===== src/rtl/stg_pkg.sv =====
// Shared types and default constants for the bullet pool scheduler.
// Holds the FSM encoding, the pool defaults and the slot-index type.
package stg_pkg;

    localparam int DEF_NUM_SLOTS  = 16;
    localparam int DEF_NUM_REQ    = 4;
    localparam int DEF_CLEAR_HOLD = 1000;
    localparam int DEF_SLOT_W     = $clog2(DEF_NUM_SLOTS);

    typedef logic [DEF_SLOT_W-1:0] slot_idx_t;

    typedef enum logic [1:0] {
        ST_IDLE  = 2'd0,
        ST_RUN   = 2'd1,
        ST_CLEAR = 2'd2
    } state_t;

endpackage


===== src/rtl/rr_arbiter.sv =====
// Combinational round-robin arbiter: the search starts at ptr_i and wraps.
// Ports: req_i, ptr_i, en_i in; one-hot gnt_o, winner idx_o, valid_o out.
module rr_arbiter #(
    parameter int NUM_REQ = 4,
    parameter int IDX_W   = (NUM_REQ > 1) ? $clog2(NUM_REQ) : 1
) (
    input  logic [NUM_REQ-1:0] req_i,
    input  logic [IDX_W-1:0]   ptr_i,
    input  logic               en_i,
    output logic [NUM_REQ-1:0] gnt_o,
    output logic [IDX_W-1:0]   idx_o,
    output logic               valid_o
);

    logic [IDX_W:0]   sum;
    logic [IDX_W-1:0] cand;

    always_comb begin
        gnt_o   = '0;
        idx_o   = '0;
        valid_o = 1'b0;
        sum     = '0;
        cand    = '0;
        for (int i = 0; i < NUM_REQ; i++) begin
            // candidate = (ptr + i) mod NUM_REQ, NUM_REQ need not be a power of two
            sum = {1'b0, ptr_i} + (IDX_W+1)'(i);
            if (sum >= (IDX_W+1)'(NUM_REQ))
                sum = sum - (IDX_W+1)'(NUM_REQ);
            cand = sum[IDX_W-1:0];
            if (en_i && !valid_o && req_i[cand]) begin
                valid_o     = 1'b1;
                gnt_o[cand] = 1'b1;
                idx_o       = cand;
            end
        end
    end

endmodule


===== src/rtl/bullet_pool_scheduler.sv =====
// Round-robin allocator of a shared bullet slot pool with occupancy tracking.
// Ports: clk, hard_reset_n, game_en, game_reset, clear_all, req, release_*
// in; grant, grant_valid, grant_slot, slot_busy, busy_count, pool_full,
// bad_release out (all registered).
module bullet_pool_scheduler
    import stg_pkg::*;
#(
    parameter int NUM_SLOTS  = DEF_NUM_SLOTS,
    parameter int NUM_REQ    = DEF_NUM_REQ,
    parameter int SLOT_W     = $clog2(NUM_SLOTS),
    parameter int CLEAR_HOLD = DEF_CLEAR_HOLD
) (
    input  logic                 clk,
    input  logic                 hard_reset_n,
    input  logic                 game_en,
    input  logic                 game_reset,
    input  logic                 clear_all,
    input  logic [NUM_REQ-1:0]   req,
    output logic [NUM_REQ-1:0]   grant,
    output logic                 grant_valid,
    output logic [SLOT_W-1:0]    grant_slot,
    input  logic                 release_valid,
    input  logic [SLOT_W-1:0]    release_slot,
    output logic [NUM_SLOTS-1:0] slot_busy,
    output logic [SLOT_W:0]      busy_count,
    output logic                 pool_full,
    output logic                 bad_release
);

    localparam int REQ_W  = (NUM_REQ > 1) ? $clog2(NUM_REQ) : 1;
    localparam int CNT_W  = SLOT_W + 1;
    localparam int HOLD_W = (CLEAR_HOLD > 1) ? $clog2(CLEAR_HOLD) : 1;
    localparam logic [HOLD_W-1:0] HOLD_LOAD = HOLD_W'(CLEAR_HOLD - 1);
    localparam logic [CNT_W-1:0]  CNT_FULL  = CNT_W'(NUM_SLOTS);
    localparam logic [REQ_W-1:0]  PTR_LAST  = REQ_W'(NUM_REQ - 1);

    state_t               state_q, state_d;
    logic [REQ_W-1:0]     ptr_q, ptr_d;
    logic [HOLD_W-1:0]    hold_q, hold_d;
    logic [NUM_SLOTS-1:0] busy_q, busy_d;
    logic [CNT_W-1:0]     cnt_q, cnt_d;
    logic [NUM_REQ-1:0]   grant_q, grant_d;
    logic                 gvalid_q, gvalid_d;
    logic [SLOT_W-1:0]    gslot_q, gslot_d;
    logic                 full_q, full_d;
    logic                 badrel_q, badrel_d;

    logic                 free_any;
    logic [SLOT_W-1:0]    free_idx;
    logic                 arb_en;
    logic [NUM_REQ-1:0]   arb_gnt;
    logic [REQ_W-1:0]     arb_idx;
    logic                 arb_valid;
    logic                 rel_ok;

    // Lowest-index free slot, chosen from occupancy before this edge
    always_comb begin
        free_any = 1'b0;
        free_idx = '0;
        for (int i = NUM_SLOTS - 1; i >= 0; i--) begin
            if (!busy_q[i]) begin
                free_any = 1'b1;
                free_idx = SLOT_W'(i);
            end
        end
    end

    // game_reset and clear_all both suppress any grant this cycle
    assign arb_en = (state_q == ST_RUN) && game_en && free_any &&
                    !game_reset && !clear_all;

    rr_arbiter #(
        .NUM_REQ (NUM_REQ),
        .IDX_W   (REQ_W)
    ) u_arb (
        .req_i   (req),
        .ptr_i   (ptr_q),
        .en_i    (arb_en),
        .gnt_o   (arb_gnt),
        .idx_o   (arb_idx),
        .valid_o (arb_valid)
    );

    always_comb begin
        state_d  = state_q;
        ptr_d    = ptr_q;
        hold_d   = hold_q;
        busy_d   = busy_q;
        cnt_d    = cnt_q;
        grant_d  = '0;
        gvalid_d = 1'b0;
        gslot_d  = '0;
        badrel_d = 1'b0;
        rel_ok   = 1'b0;
        if (game_reset) begin
            state_d = ST_IDLE;
            ptr_d   = '0;
            hold_d  = '0;
            busy_d  = '0;
            cnt_d   = '0;
        end else if (clear_all) begin
            state_d = ST_CLEAR;
            hold_d  = HOLD_LOAD;
            busy_d  = '0;
            cnt_d   = '0;
        end else begin
            case (state_q)
                ST_IDLE:  if (game_en) state_d = ST_RUN;
                ST_RUN:   if (!game_en) state_d = ST_IDLE;
                ST_CLEAR: begin
                    if (hold_q == '0)
                        state_d = game_en ? ST_RUN : ST_IDLE;
                    else
                        hold_d = hold_q - HOLD_W'(1);
                end
                default:  state_d = ST_IDLE;
            endcase

            rel_ok   = release_valid && busy_q[release_slot];
            badrel_d = release_valid && !busy_q[release_slot];
            if (rel_ok)
                busy_d[release_slot] = 1'b0;

            if (arb_valid) begin
                busy_d[free_idx] = 1'b1;
                grant_d  = arb_gnt;
                gvalid_d = 1'b1;
                gslot_d  = free_idx;
                ptr_d    = (arb_idx == PTR_LAST) ? '0 : arb_idx + REQ_W'(1);
            end

            if (arb_valid && !rel_ok)
                cnt_d = cnt_q + CNT_W'(1);
            else if (!arb_valid && rel_ok)
                cnt_d = cnt_q - CNT_W'(1);
        end
    end

    assign full_d = (cnt_d == CNT_FULL);

    always_ff @(posedge clk or negedge hard_reset_n) begin
        if (!hard_reset_n) begin
            state_q  <= ST_IDLE;
            ptr_q    <= '0;
            hold_q   <= '0;
            busy_q   <= '0;
            cnt_q    <= '0;
            grant_q  <= '0;
            gvalid_q <= 1'b0;
            gslot_q  <= '0;
            full_q   <= 1'b0;
            badrel_q <= 1'b0;
        end else begin
            state_q  <= state_d;
            ptr_q    <= ptr_d;
            hold_q   <= hold_d;
            busy_q   <= busy_d;
            cnt_q    <= cnt_d;
            grant_q  <= grant_d;
            gvalid_q <= gvalid_d;
            gslot_q  <= gslot_d;
            full_q   <= full_d;
            badrel_q <= badrel_d;
        end
    end

    assign grant       = grant_q;
    assign grant_valid = gvalid_q;
    assign grant_slot  = gslot_q;
    assign slot_busy   = busy_q;
    assign busy_count  = cnt_q;
    assign pool_full   = full_q;
    assign bad_release = badrel_q;

endmodule


===== config.mk =====
export PLATFORM = ihp-sg13g2
export DESIGN_NAME = bullet_pool_scheduler
export DESIGN_NICKNAME = d
export VERILOG_FILES = /design/src/rtl/stg_pkg.sv /design/src/rtl/rr_arbiter.sv /design/src/rtl/bullet_pool_scheduler.sv
export SDC_FILE = /design/constraint.sdc
export NUM_CORES = 1
export LEC_CHECK = 0
export CAP_MARGIN = 5
export CORE_UTILIZATION = 35
export DETAILED_ROUTE_END_ITERATION = 7
export DONT_BUFFER_PORTS = 1
export GPL_TIMING_DRIVEN = 1
export PLACE_DENSITY_LB_ADDON = 0.1
export SLEW_MARGIN = 20
export SYNTH_ARGS = -nofsm -noshare
export SYNTH_HDL_FRONTEND = slang
export SYNTH_HIERARCHICAL = 1
export SYNTH_SLANG_ARGS = --single-unit

===== constraint.sdc =====
create_clock -name clk -period 2.2 [get_ports clk]
set_clock_uncertainty 0.05 [all_clocks]
set_input_delay 0.11 -clock clk [delete_from_list [all_inputs] [get_ports clk]]
set_output_delay 0.11 -clock clk [all_outputs]
set_load 0.02 [all_outputs]

# After elaboration in Yosys (flattened, before gate mapping)
# Cells that the tools add are included.
[totals]
mem_count = 0
out_inout_bits = 32
ramBits = 0
wordCells = 194
latch_bits = 0
reg_bits = 46
mem_bits_ro = 0
[classes]
n_mul = 0
bitwise = 6
order_cmp = 16
n_mux = 106
n_div = 0
eq_ne = 9
n_reduce_logical = 36
shift = 0
add_sub_neg = 11
[ops]
columns = ["op", "n"]
rows = [
  ["4-bit 2-to-1 mux", 26],
  ["16-bit 2-to-1 mux", 6],
  ["10-bit 2-to-1 mux", 4],
  ["1-bit 2-to-1 mux", 37],
  ["2-bit 2-to-1 mux", 17],
  ["1-bit logical AND", 21],
  ["5-bit 2-to-1 mux", 4],
  ["16-bit AND", 1],
  ["16-bit NOT", 1],
  ["16-bit bitwise OR", 1],
  ["2-bit by 3-bit less-than comparator with 1-bit output, second input constant", 4],
  ["4-bit inequality test, second input constant", 3],
  ["4-bit bitwise OR", 3],
  ["10-bit zero test", 1],
  ["4-bit by 5-bit less-than comparator with 1-bit output, second input constant", 2],
  ["10-bit by 1-bit subtractor with 10-bit output, second input constant", 1],
  ["3-bit greater-or-equal comparator, second input constant", 3],
  ["1-bit binary-select mux with 2-bit select", 4],
  ["1-bit demux with 2-bit select", 4],
  ["1-bit demux with 4-bit select", 2],
  ["2-bit by 1-bit greater-or-equal comparator with 1-bit output, second input constant", 4],
  ["4-bit by 1-bit greater-or-equal comparator with 1-bit output, second input constant", 2],
  ["1-bit zero test", 8],
  ["2-bit by 1-bit subtractor with 2-bit output, second input constant", 4],
  ["other kinds (18)", 21],
]

# Longest topological paths before layout
# Gate-level depths: netlist of the first run.
[depth]
ltp_word = 40
mapped_depth = 15
depth_no_buf = 13

# By module
# Netlist of the first run, hierarchy kept.
[by_module_without_submodules]
columns = ["module", "area_each_um2", "instances", "seq_area_each_um2", "cells_each"]
rows = [
  ["bullet_pool_scheduler", 4838.9, 1, 2253.5, 295],
  ["rr_arbiter", 680.4, 1, 0.0, 66],
]

# Worst setup path after synthesis of the first run
# OpenSTA, ideal clock, no wires.
[synth_path]
path_type = "reg2reg"
startpoint = "register busy_q[15] (netlist: slot_busy[15])"
endpoint = "register busy_q[14] (netlist: slot_busy[14])"
path_slack_ns = 0.123
arrival_time_ns = 1.896
synth_period_minus_slack_ns = 2.077
path_buffers = 2
path_stages_with_launch = 15
required_time_ns = 2.019
setup_time_ns = 0.131
cell_sequence = "dfrbpq_1 -> and2_1 -> o21ai_1 -> a21o_1 -> a21oi_1 -> nand4_1 -> and4_1 -> buf_8 -> nor2b_1 -> buf_1 -> nand3_1 -> or2_1 -> nor2_1 -> nand4_1 -> o21ai_1"
[synth_via]
elab_chain_len = 36
elab_cells_between_ends = 64
cone_classes = "order compare (2); mux (46); bitwise (1); reduce/logical (15)"
[synth_rtl]
columns = ["item", "line", "rtl"]
rows = [
  ["from (decl)", "bullet_pool_scheduler.sv:40", "logic [NUM_SLOTS-1:0] busy_q, busy_d;"],
  ["from (signal assigned)", "bullet_pool_scheduler.sv:157", "busy_q <= busy_d;"],
  ["1-bit 2-to-1 mux * (16 in a row)", "bullet_pool_scheduler.sv:61", "if (!busy_q[i]) begin"],
  ["1-bit logical AND * (2 in a row)", "bullet_pool_scheduler.sv:69", "assign arb_en = (state_q == ST_RUN) && game_en && free_any &&"],
  ["1-bit logical AND *", "bullet_pool_scheduler.sv:70", "!game_reset && !clear_all;"],
  ["named net arb_en", "bullet_pool_scheduler.sv:50", "logic arb_en;"],
  ["1-bit logical AND", "rr_arbiter.sv:30", "if (en_i && !valid_o && req_i[cand]) begin"],
  ["1-bit 2-to-1 mux", "rr_arbiter.sv:30", ""],
  ["1-bit zero test", "rr_arbiter.sv:30", ""],
  ["1-bit logical AND (2 in a row)", "rr_arbiter.sv:30", ""],
  ["[... 5 more ...]", "--", ""],
  ["1-bit zero test", "rr_arbiter.sv:30", ""],
  ["1-bit logical AND (2 in a row)", "rr_arbiter.sv:30", ""],
  ["1-bit 2-to-1 mux *", "rr_arbiter.sv:30", ""],
  ["named net arb_valid", "bullet_pool_scheduler.sv:53", "logic arb_valid;"],
  ["16-bit 2-to-1 mux *", "bullet_pool_scheduler.sv:124", "if (arb_valid) begin"],
  ["16-bit 2-to-1 mux *", "bullet_pool_scheduler.sv:101", "end else if (clear_all) begin"],
  ["16-bit 2-to-1 mux *", "bullet_pool_scheduler.sv:95", "if (game_reset) begin"],
  ["named net busy_d[14]", "bullet_pool_scheduler.sv:40", ""],
]
# Mark *: on every way through the listed nets, which the timed path passes. The rest lies on a longest branch. The select of a mux whose other input is x is not followed.
# A chain may end at the register's enable or synchronous reset.

# Worst setup path after layout of the first run
[layout_path]
startpoint = "register busy_q[13] (netlist: slot_busy[13])"
endpoint = "register busy_q[11] (netlist: slot_busy[11])"
[layout_via]
elab_chain_len = 34
elab_cells_between_ends = 60
cone_classes = "order compare (2); mux (42); bitwise (1); reduce/logical (15)"
[layout_rtl]
columns = ["item", "line"]
rows = [
  ["1-bit 2-to-1 mux * (14 in a row)", "bullet_pool_scheduler.sv:61"],
  ["1-bit logical AND * (2 in a row)", "bullet_pool_scheduler.sv:69"],
  ["1-bit logical AND *", "bullet_pool_scheduler.sv:70"],
  ["named net arb_en", "bullet_pool_scheduler.sv:50"],
  ["1-bit logical AND", "rr_arbiter.sv:30"],
  ["1-bit 2-to-1 mux", "rr_arbiter.sv:30"],
  ["1-bit zero test", "rr_arbiter.sv:30"],
  ["1-bit logical AND (2 in a row)", "rr_arbiter.sv:30"],
  ["[... 5 more ...]", "--"],
  ["1-bit zero test", "rr_arbiter.sv:30"],
  ["1-bit logical AND (2 in a row)", "rr_arbiter.sv:30"],
  ["1-bit 2-to-1 mux *", "rr_arbiter.sv:30"],
  ["named net arb_valid", "bullet_pool_scheduler.sv:53"],
  ["16-bit 2-to-1 mux *", "bullet_pool_scheduler.sv:124"],
  ["16-bit 2-to-1 mux *", "bullet_pool_scheduler.sv:101"],
  ["16-bit 2-to-1 mux *", "bullet_pool_scheduler.sv:95"],
  ["named net busy_d[11]", "bullet_pool_scheduler.sv:40"],
]
# Marks and branches as above.

==> results list, run 1 <==
- After the flow finishes, the layout carries non-filler instances totaling 401.
* Detail Route Antenna Nets: 0
- The Yosys step of the flow raised 4 warnings.
* Worst setup timing slack at the placement stage: 46.9 ps
- Internal power comes to 0.00134 W.
- In this run the worst path has a maximum fanout of 8.
- Post-detailed-routing wire length: 11900 um
- Number of violations reported at the end of detailed-routing iteration 0: 163
* Critical path startpoint category: register
* Die width: 161 um
* Number of placed I/O pins: 46
- Congestion Overflow GR: 0
* Wire length of the first global-routing pass: between 15000 and 20000 um
- Final hold vios: 0
* Setup crit end kind: register
- Among all stages on the critical path, the largest delay is contributed by sg13g2_dfrbpq_2.
* Signed area change from the synthesized netlist to the final layout: 5.23%
- Final critical delay including setup and external delays: 2060 ps
* Length of routed wiring on Metal2: 5810 um
- Final cycle utilization of the critical path: 0.938
* Clk Tree Root Cell: sg13g2_buf_4
- Path type of the worst min-delay path: input port to register
- The H-tree was split into 3 levels.
- Each instance of the synthesized netlist takes up on average 15.3 um^2.
- At the later pin of the worst-skew pair, clock insertion delay measures 240 ps.
* Largest net degree at the start of global routing: 47
- By startpoint and endpoint, the worst setup path is classified as register to register.
* Clock-pin slew reported for the worst setup and hold paths after clock tree synthesis: roughly 50 ps
* Switching part of the total power: 0.158
- The routed layout has roughly 2800 vias.
- TritonCTS clock tree: built
- Cells after DPL: 374
- Total of flip-flops plus latches after synthesis: between 40 and 50
- The HPWL after detailed placement is 8410 um.
- The die covers 25800 um^2.
* P per Cell Area: approximately 270 nW/um^2
- For this configuration, the core starts out at a cell density of 0.364.
- The number of global-route vias before repair was 2728.
- Dividing the detail-routed wire length by the instance count gives 29.6 um.
- Wire length on Metal4: roughly 380 um
- After floorplanning, the core was sized to cover between 15000 and 20000 um^2.
* VDD IR max: between 3000 and 4000 uV
- The number of clock buffers added by TritonCTS is 9.
- After technology mapping, the gate count stands at 361.
* Post-Synthesis Cell Area: 5520 um^2
- Syn Nets: ~380
- Setup violations remaining at the end of the flow were counted as 0.
* DRC: 0
* Instance count on the critical path: 13
- Flop pwr share: 0.724
- Max Cap Violations: 0
* Overall power after layout: 0.00159 W
* TNS Setup: 0 ps
- Of the cells placed in the final design, the portion with a size suffix greater than 1 is 0.0549.
- Setup slack on the critical path of the routed design comes to roughly 140 ps.
* Number of max-slew violations in the final report: 0
- For the worst setup path, the data required time is 2250 ps.
* Number of buffers on the longest clock path: 2
* Sequential fraction of the synthesis area: 0.408
- After synthesis, the netlist uses 34 different library cells.
- During tapcell insertion the tool placed 0 well taps.
- Commonest non-fill, non-tap cells in the layout: sg13g2_buf_1 (44), sg13g2_dfrbpq_1 (43), sg13g2_o21ai_1 (35)
- Worst path top cell family by delay: simple AND/OR/NAND/NOR gates
* Peak Freq: 485 MHz
* Cells along the critical path: nand2_1 -> o21ai_1 -> a21o_1 -> a21oi_1 -> nand4_1 -> and4_1 -> nor2b_2 -> buf_8 -> nand3_1 -> or2_1 -> nor2_1 -> nand4_1 -> o21ai_1
* Wire length on Metal3: around 5700 um
* Via/cell ratio: between 6 and 7
- The pre-antenna-repair detailed-routing pass consisted of 4 iterations.
- The repair_antennas step left the layout with diodes totalling 0.
- Buffer and inverter count on the worst path: 1
* Combinational share of power: 0.057
- Measured along the y axis, the die boundary spans 161 um.
- Row generation in the floorplan step produced 32 rows.
- Counting every sink on the clock net gives 46.
- Count of buffers inserted at the top-level ports: 0
- In this run the tightest slew margin relative to its limit is 0.854.
* Tightest hold margin: roughly 15 ps
- Antenna violations before repair: 0
* Length in cells of the worst reg-to-reg path: 13
* Most common cell after layout, fill and taps aside: sg13g2_buf_1
- Data on the critical path arrives at its endpoint at between 2000 and 2500 ps.
* Lkg Pwr: 600 nW
- Hold Path Stages: 2
* Status: finished, final reports clean
* Max-fanout violation count: 0
- The net count of the finished layout is 415.
- Total Routing Usage GR: 0.0609
* Final GP Congestion: roughly 0.46
- Clk pwr share: 0.219
- For this design the total switching power over the nets is 0.000251 W.
- Slew of the pin with the lowest slew margin: 366 ps
- CP max stage delay: ~210 ps
-- power by group through the flow --
stage	clock, W	combinational [W]	sequential (W)
global placement	0	0.0000668	0.00117
detailed placement	0	0.0000666	0.00117
global route	0.000395	0.000101	0.00115
finish	0.000348	0.0000905	0.00115
CTS	0.000363	0.0000859	0.00115
floorplan	0	0.0000742	0.00116
-- cell families after synthesis --
logic type | synth area share
flip-flops | 0.408
XOR/XNOR | 0.0342
multiplexers | 0.0575
AO/OA/AOI/OAI | 0.127
buffers and inverters | 0.0723
AND/OR/NAND/NOR | 0.301
-- flip-flops by register name (all words and copies together), names as in the netlist --
name / count
ptr_q: 2
slot_busy: 16
hold_q: 10
bad_release: 1
pool_full: 1
busy_count: 5
state_q: 2
grant: 4
grant_valid: 1
grant_slot: 4
-- synthesized netlist by cell type --
cell type | instances | area share
sg13g2_mux2_1 | 8 | 0.026
sg13g2_and3_1 | 2 | 0.0046
sg13g2_and4_1 | 5 | 0.013
sg13g2_nand4_1 | 24 | 0.047
sg13g2_nor2_1 | 28 | 0.037
sg13g2_nor3_1 | 9 | 0.015
sg13g2_and2_1 | 18 | 0.030
sg13g2_buf_4 | 2 | 0.0053
sg13g2_nor2b_1 | 13 | 0.021
sg13g2_a21o_1 | 5 | 0.012
sg13g2_nor2b_2 | 1 | 0.0023
sg13g2_xnor2_1 | 6 | 0.016
sg13g2_dfrbpq_1 | 46 | 0.41
sg13g2_nand3b_1 | 2 | 0.0046
sg13g2_a22oi_1 | 3 | 0.0059
sg13g2_mux2_2 | 1 | 0.0036
sg13g2_nand3_1 | 22 | 0.036
sg13g2_o21ai_1 | 35 | 0.058
sg13g2_buf_8 | 4 | 0.017
sg13g2_buf_1 | 12 | 0.016
sg13g2_a221oi_1 | 1 | 0.0026
sg13g2_nand2b_2 | 1 | 0.0026
sg13g2_or3_1 | 5 | 0.012
sg13g2_or4_1 | 2 | 0.0053
sg13g2_buf_2 | 3 | 0.0049
sg13g2_a21oi_1 | 30 | 0.049
sg13g2_nand2_1 | 24 | 0.032
sg13g2_nor4_1 | 4 | 0.0079
sg13g2_or2_1 | 5 | 0.0082
sg13g2_buf_16 | 2 | 0.016
sg13g2_nand2b_1 | 14 | 0.023
sg13g2_mux4_1 | 4 | 0.028
sg13g2_inv_1 | 13 | 0.013
sg13g2_xor2_1 | 7 | 0.018
-- per-layer routing --
| metal | global-route usage | part of all wire | up-vias |
|---|---|---|---|
| Metal1 | - | - | 1398 |
| Metal2 | 0.150 | 0.49 | 1310 |
| Metal3 | 0.0996 | 0.48 | 53 |
| Metal4 | 0 | 0.032 | 0 |
| Metal5 | 0 | 0 | - |
-- layout make-up --
class / instances / area [um^2]
Clock buffer: 9 / 131
Inverter: 13 / 70.8
Sequential cell: 46 / 2260
Multi-Input combinational cell: 279 / 2890
Timing Repair Buffer: 52 / 450
Clock inverter: 2 / 10.9
Fill cell: 985 / 9350
-- repair_timing --
item                                   CTS  global route
endpoints found under the hold margin   59             0
resized for setup                        0            11
setup endpoints to repair                0            12
setup buffers                            0             2
hold buffers                             6             0
-- path summary, 6_finish.rpt --
kind	slack [ps]	startpoint	end
worst max-delay path	140	slot_busy[13]	slot_busy[11]
worst min-delay path	10	release_slot[0]	slot_busy[12]
worst max register to register	140	slot_busy[13]	slot_busy[11]
worst min register to register	260	hold_q[9]	hold_q[9]
max in group asynchronous	860	hard_reset_n	grant[2]
min in group asynchronous	400	hard_reset_n	slot_busy[9]
-- stage by stage --
| step | instance area (um^2) | util |
|---|---|---|
| 2_1_floorplan | 5520 | - |
| 3_3_place_gp | 5450 | 0.360 |
| 5_1_grt | 5810 | 0.383 |
| 4_1_cts | 5690 | 0.376 |
| 6_report | 5810 | 0.383 |
| 3_5_place_dp | 5450 | 0.360 |
Power figures use the tool's default switching activity.
==> inputs of run 2 (changes only) <==
Settings changed: CORE_MARGIN set to 25.
==> run 2 against run 1 <==
Sequential power barely moved. Via count rose by 0.33%. Clock power down 1%. Non-clock buffer count is 10 higher. Fmax grew 2.0%. Combinational power grew 2.3%. Critical endpoint is now slot_busy[14]. Critical path depth is 1 higher. Global-route usage down 0.81 points. Clock-buffer cell count unchanged.
==> results list, run 2 (synthesized netlist as in run 1, its figures left out) <==
- Status: finished, final reports clean
- VDD IR max: 3030 uV (-22%)
- Clk Tree Root Cell: sg13g2_buf_4
- Max-fanout violation count: 0 (unchanged)
- The total setup violations reported at the end of the flow was 0 (unchanged).
- The floorplan die width came to 176 um (+9.3%).
- The leakage power total was 589 nW (-1.8%).
- The number of tapcells was 0 (unchanged).
- The clock buffer count from CTS is 9 (unchanged).
- The minimum setup slack among reg-to-reg paths came to 180 ps (+40 ps).
* Antenna diode count: 0 (unchanged)
* Final net count: 425 (+2.4%)
* Number of violations reported at the end of detailed-routing iteration 0: 166 (+1.8%)
* P per Cell Area: 270 nW/um^2 (-1.5%)
- Clock H-tree levels: 3 (unchanged)
- TritonCTS clock tree: built
- The Metal3 track utilization from global routing is 0.0915 (-0.00815).
- Leaving out fill and tap cells, the most frequent cell in the layout is sg13g2_buf_1.
- The register clock-pin slew on the reported worst setup and hold paths was 50 ps (about the same).
- The data arrival time of the worst path was 2080 ps (-30 ps).
* Die Outline Area: 30800 um^2 (+20%)
- The global-route congestion overflow total was 0 (unchanged).
- Max Cap Violations: 0 (unchanged)
* 1st-pass router iterations: 4 (unchanged)
* Wire length of the first global-routing pass: 18700 um (+2.6%)
- Critical path startpoint category: register
- The average wire length per cell after detail routing came to 30.0 um (+1.5%).
- Routed via count: 2770 (+0.33%)
* Number of buffers on the longest clock path: 2 (unchanged)
* Antenna violations before repair: 0 (unchanged)
- Sinks on Clock Net: 46 (unchanged)
* Final critical delay including setup and external delays: 2020 ps (-41.2 ps)
* Max Fanout on Critical Path: 7 (-1)
- After global routing, the most crowded layer is Metal2.
- The effective utilization at floorplan came to 0.366 (+0.00140).
- The flip-flop count of the largest register, all copies and words added is 16 (unchanged).
* CP Data Required Time: 2260 ps (about the same)
- The number of routed nets with antenna violations is 0 (unchanged).
- The Metal4 track demand over resource in global routing was 0.00130 (+0.00130).
* Total Routing Usage GR: 0.0529 (-0.00808)
- The detailed-route vias per instance came to 6.74 (-2.1%).
* Commonest non-fill, non-tap cells in the layout: sg13g2_buf_1 (50), sg13g2_dfrbpq_1 (41), sg13g2_o21ai_1 (35)
* DRC: 0 (unchanged)
* Die Ht: 176 um (+9.3%)
* TNS Setup: 0 ps (unchanged)
- Number of max-slew violations in the final report: 0 (unchanged)
- Core Area: 15100 um^2 (-0.38%)
* Number of placed I/O pins: 46 (unchanged)
* Worst-Skew Late Latency: 240 ps (about the same)
- Share of final-layout standard cells stronger than drive strength 1: 0.0657 (+0.0108)
* Final cycle utilization of the critical path: 0.919 (-0.0187)
- Final GP Congestion: 0.502 (+8.9%)
- Vias in the first global route: 2792 (+2.3%)
- Tightest hold margin: 8.08 ps (-6.77 ps)
- Hpwl dp: 9020 um (+7.2%)
- Largest net degree at the start of global routing: 47 (unchanged)
- Count of buffers inserted at the top-level ports: 0 (unchanged)
- Category of the most critical setup path: register to register
* Final hold vios: 0 (unchanged)
* Metal2 track demand over resource: 0.122 (-0.0280)
- Setup repair after global routing left no endpoint under its margin.
* Post-detailed-routing wire length: 12300 um (+4.0%)
- The number of rows in the core area is 32 (unchanged).
- Worst max-slew margin expressed relative to the limit: 0.849 (-0.00488)
- In this run the worst hold path is classified as input port to register.
- The actual transition at the worst max-transition pin was 378 ps (+12.2 ps).
- Peak Freq: 495 MHz (+2.0%)
- The area growth from synthesis to layout is 6.71%.
- The worst setup path is captured at a register.
==> run 2: changes by cell type in the layout (fill, tap and decap cells not counted), moves of 2 or more <==
| cell | change |
|---|---|
| sg13g2_buf_2 | +3 |
| sg13g2_dfrbpq_1 | -2 |
| sg13g2_dfrbpq_2 | +2 |
| sg13g2_buf_1 | +6 |
==> run 2: layout make-up <==
class / count / area (um^2)
flip-flops and latches: 46 / 2260
fillers: 995 / 9210
multi-input cells: 279 / 2890
repair buffers: 62 / 528
inverters: 13 / 70.8
clock inverters: 2 / 10.9
clock buffers: 9 / 131
==> run 2: worst max-delay path, stage by stage (launching register included) <==
cell	delay, ps
sg13g2_dfrbpq_2	210
sg13g2_nand2_1	60
sg13g2_o21ai_1	170
sg13g2_a21o_1	160
sg13g2_a21oi_1	80
sg13g2_nand4_1	60
sg13g2_and4_1	160
sg13g2_nor2b_2	120
sg13g2_buf_4	120
sg13g2_nand3_1	90
sg13g2_or2_1	150
sg13g2_nor2_1	120
sg13g2_nand4_1	140
sg13g2_buf_2	120
sg13g2_o21ai_1	80
==> run 2: what timing repair did <==
action,in CTS,in global routing
endpoints found under the hold margin,59,1
setup buffers,0,8
gates resized for setup,0,13
hold buffers,6,1
setup endpoints to repair,0,14
==> run 2: path summary, 6_finish.rpt <==
kind / startpoint / endpoint / depth (start not counted)
max: slot_busy[13] / slot_busy[14] / 14
min: release_slot[0] / slot_busy[12] / 2
max reg2reg: slot_busy[13] / slot_busy[14] / 14
min reg2reg: hold_q[9] / hold_q[9] / 2
max in group asynchronous: hard_reset_n / grant_slot[1] / 4
min in group asynchronous: hard_reset_n / slot_busy[15] / 2
==> run 2: power breakdown <==
| part | internal [W] | switching [W] |
|---|---|---|
| combinational | 0.0000435 | 0.0000491 |
| clock | 0.000153 | 0.000190 |
| sequential | 0.00114 | 0.00000833 |
| total | 0.00134 | 0.000247 |
==> run 2: metal layers <==
| metal | wire length (um) | share of wire | vias up |
|---|---|---|---|
| Metal4 | 288 | 0.023 | 0 |
| Metal5 | 0 | 0 | - |
| Metal2 | 6240 | 0.51 | 1297 |
| Metal1 | - | - | 1414 |
| Metal3 | 5810 | 0.47 | 59 |
==> run 2: metrics by stage <==
stage,instance area [um^2],instances,power (W),setup slack (ps),utilization
after detailed placement,5460,375,0.00123,35.7,0.362
after CTS,5700,392,0.00160,4.72,0.378
after floorplan,5520,361,0.00124,123,-
final,5890,411,0.00159,179,0.390
after global placement,5460,375,0.00123,97.1,0.362
after global routing,5890,411,0.00165,7.05,0.390
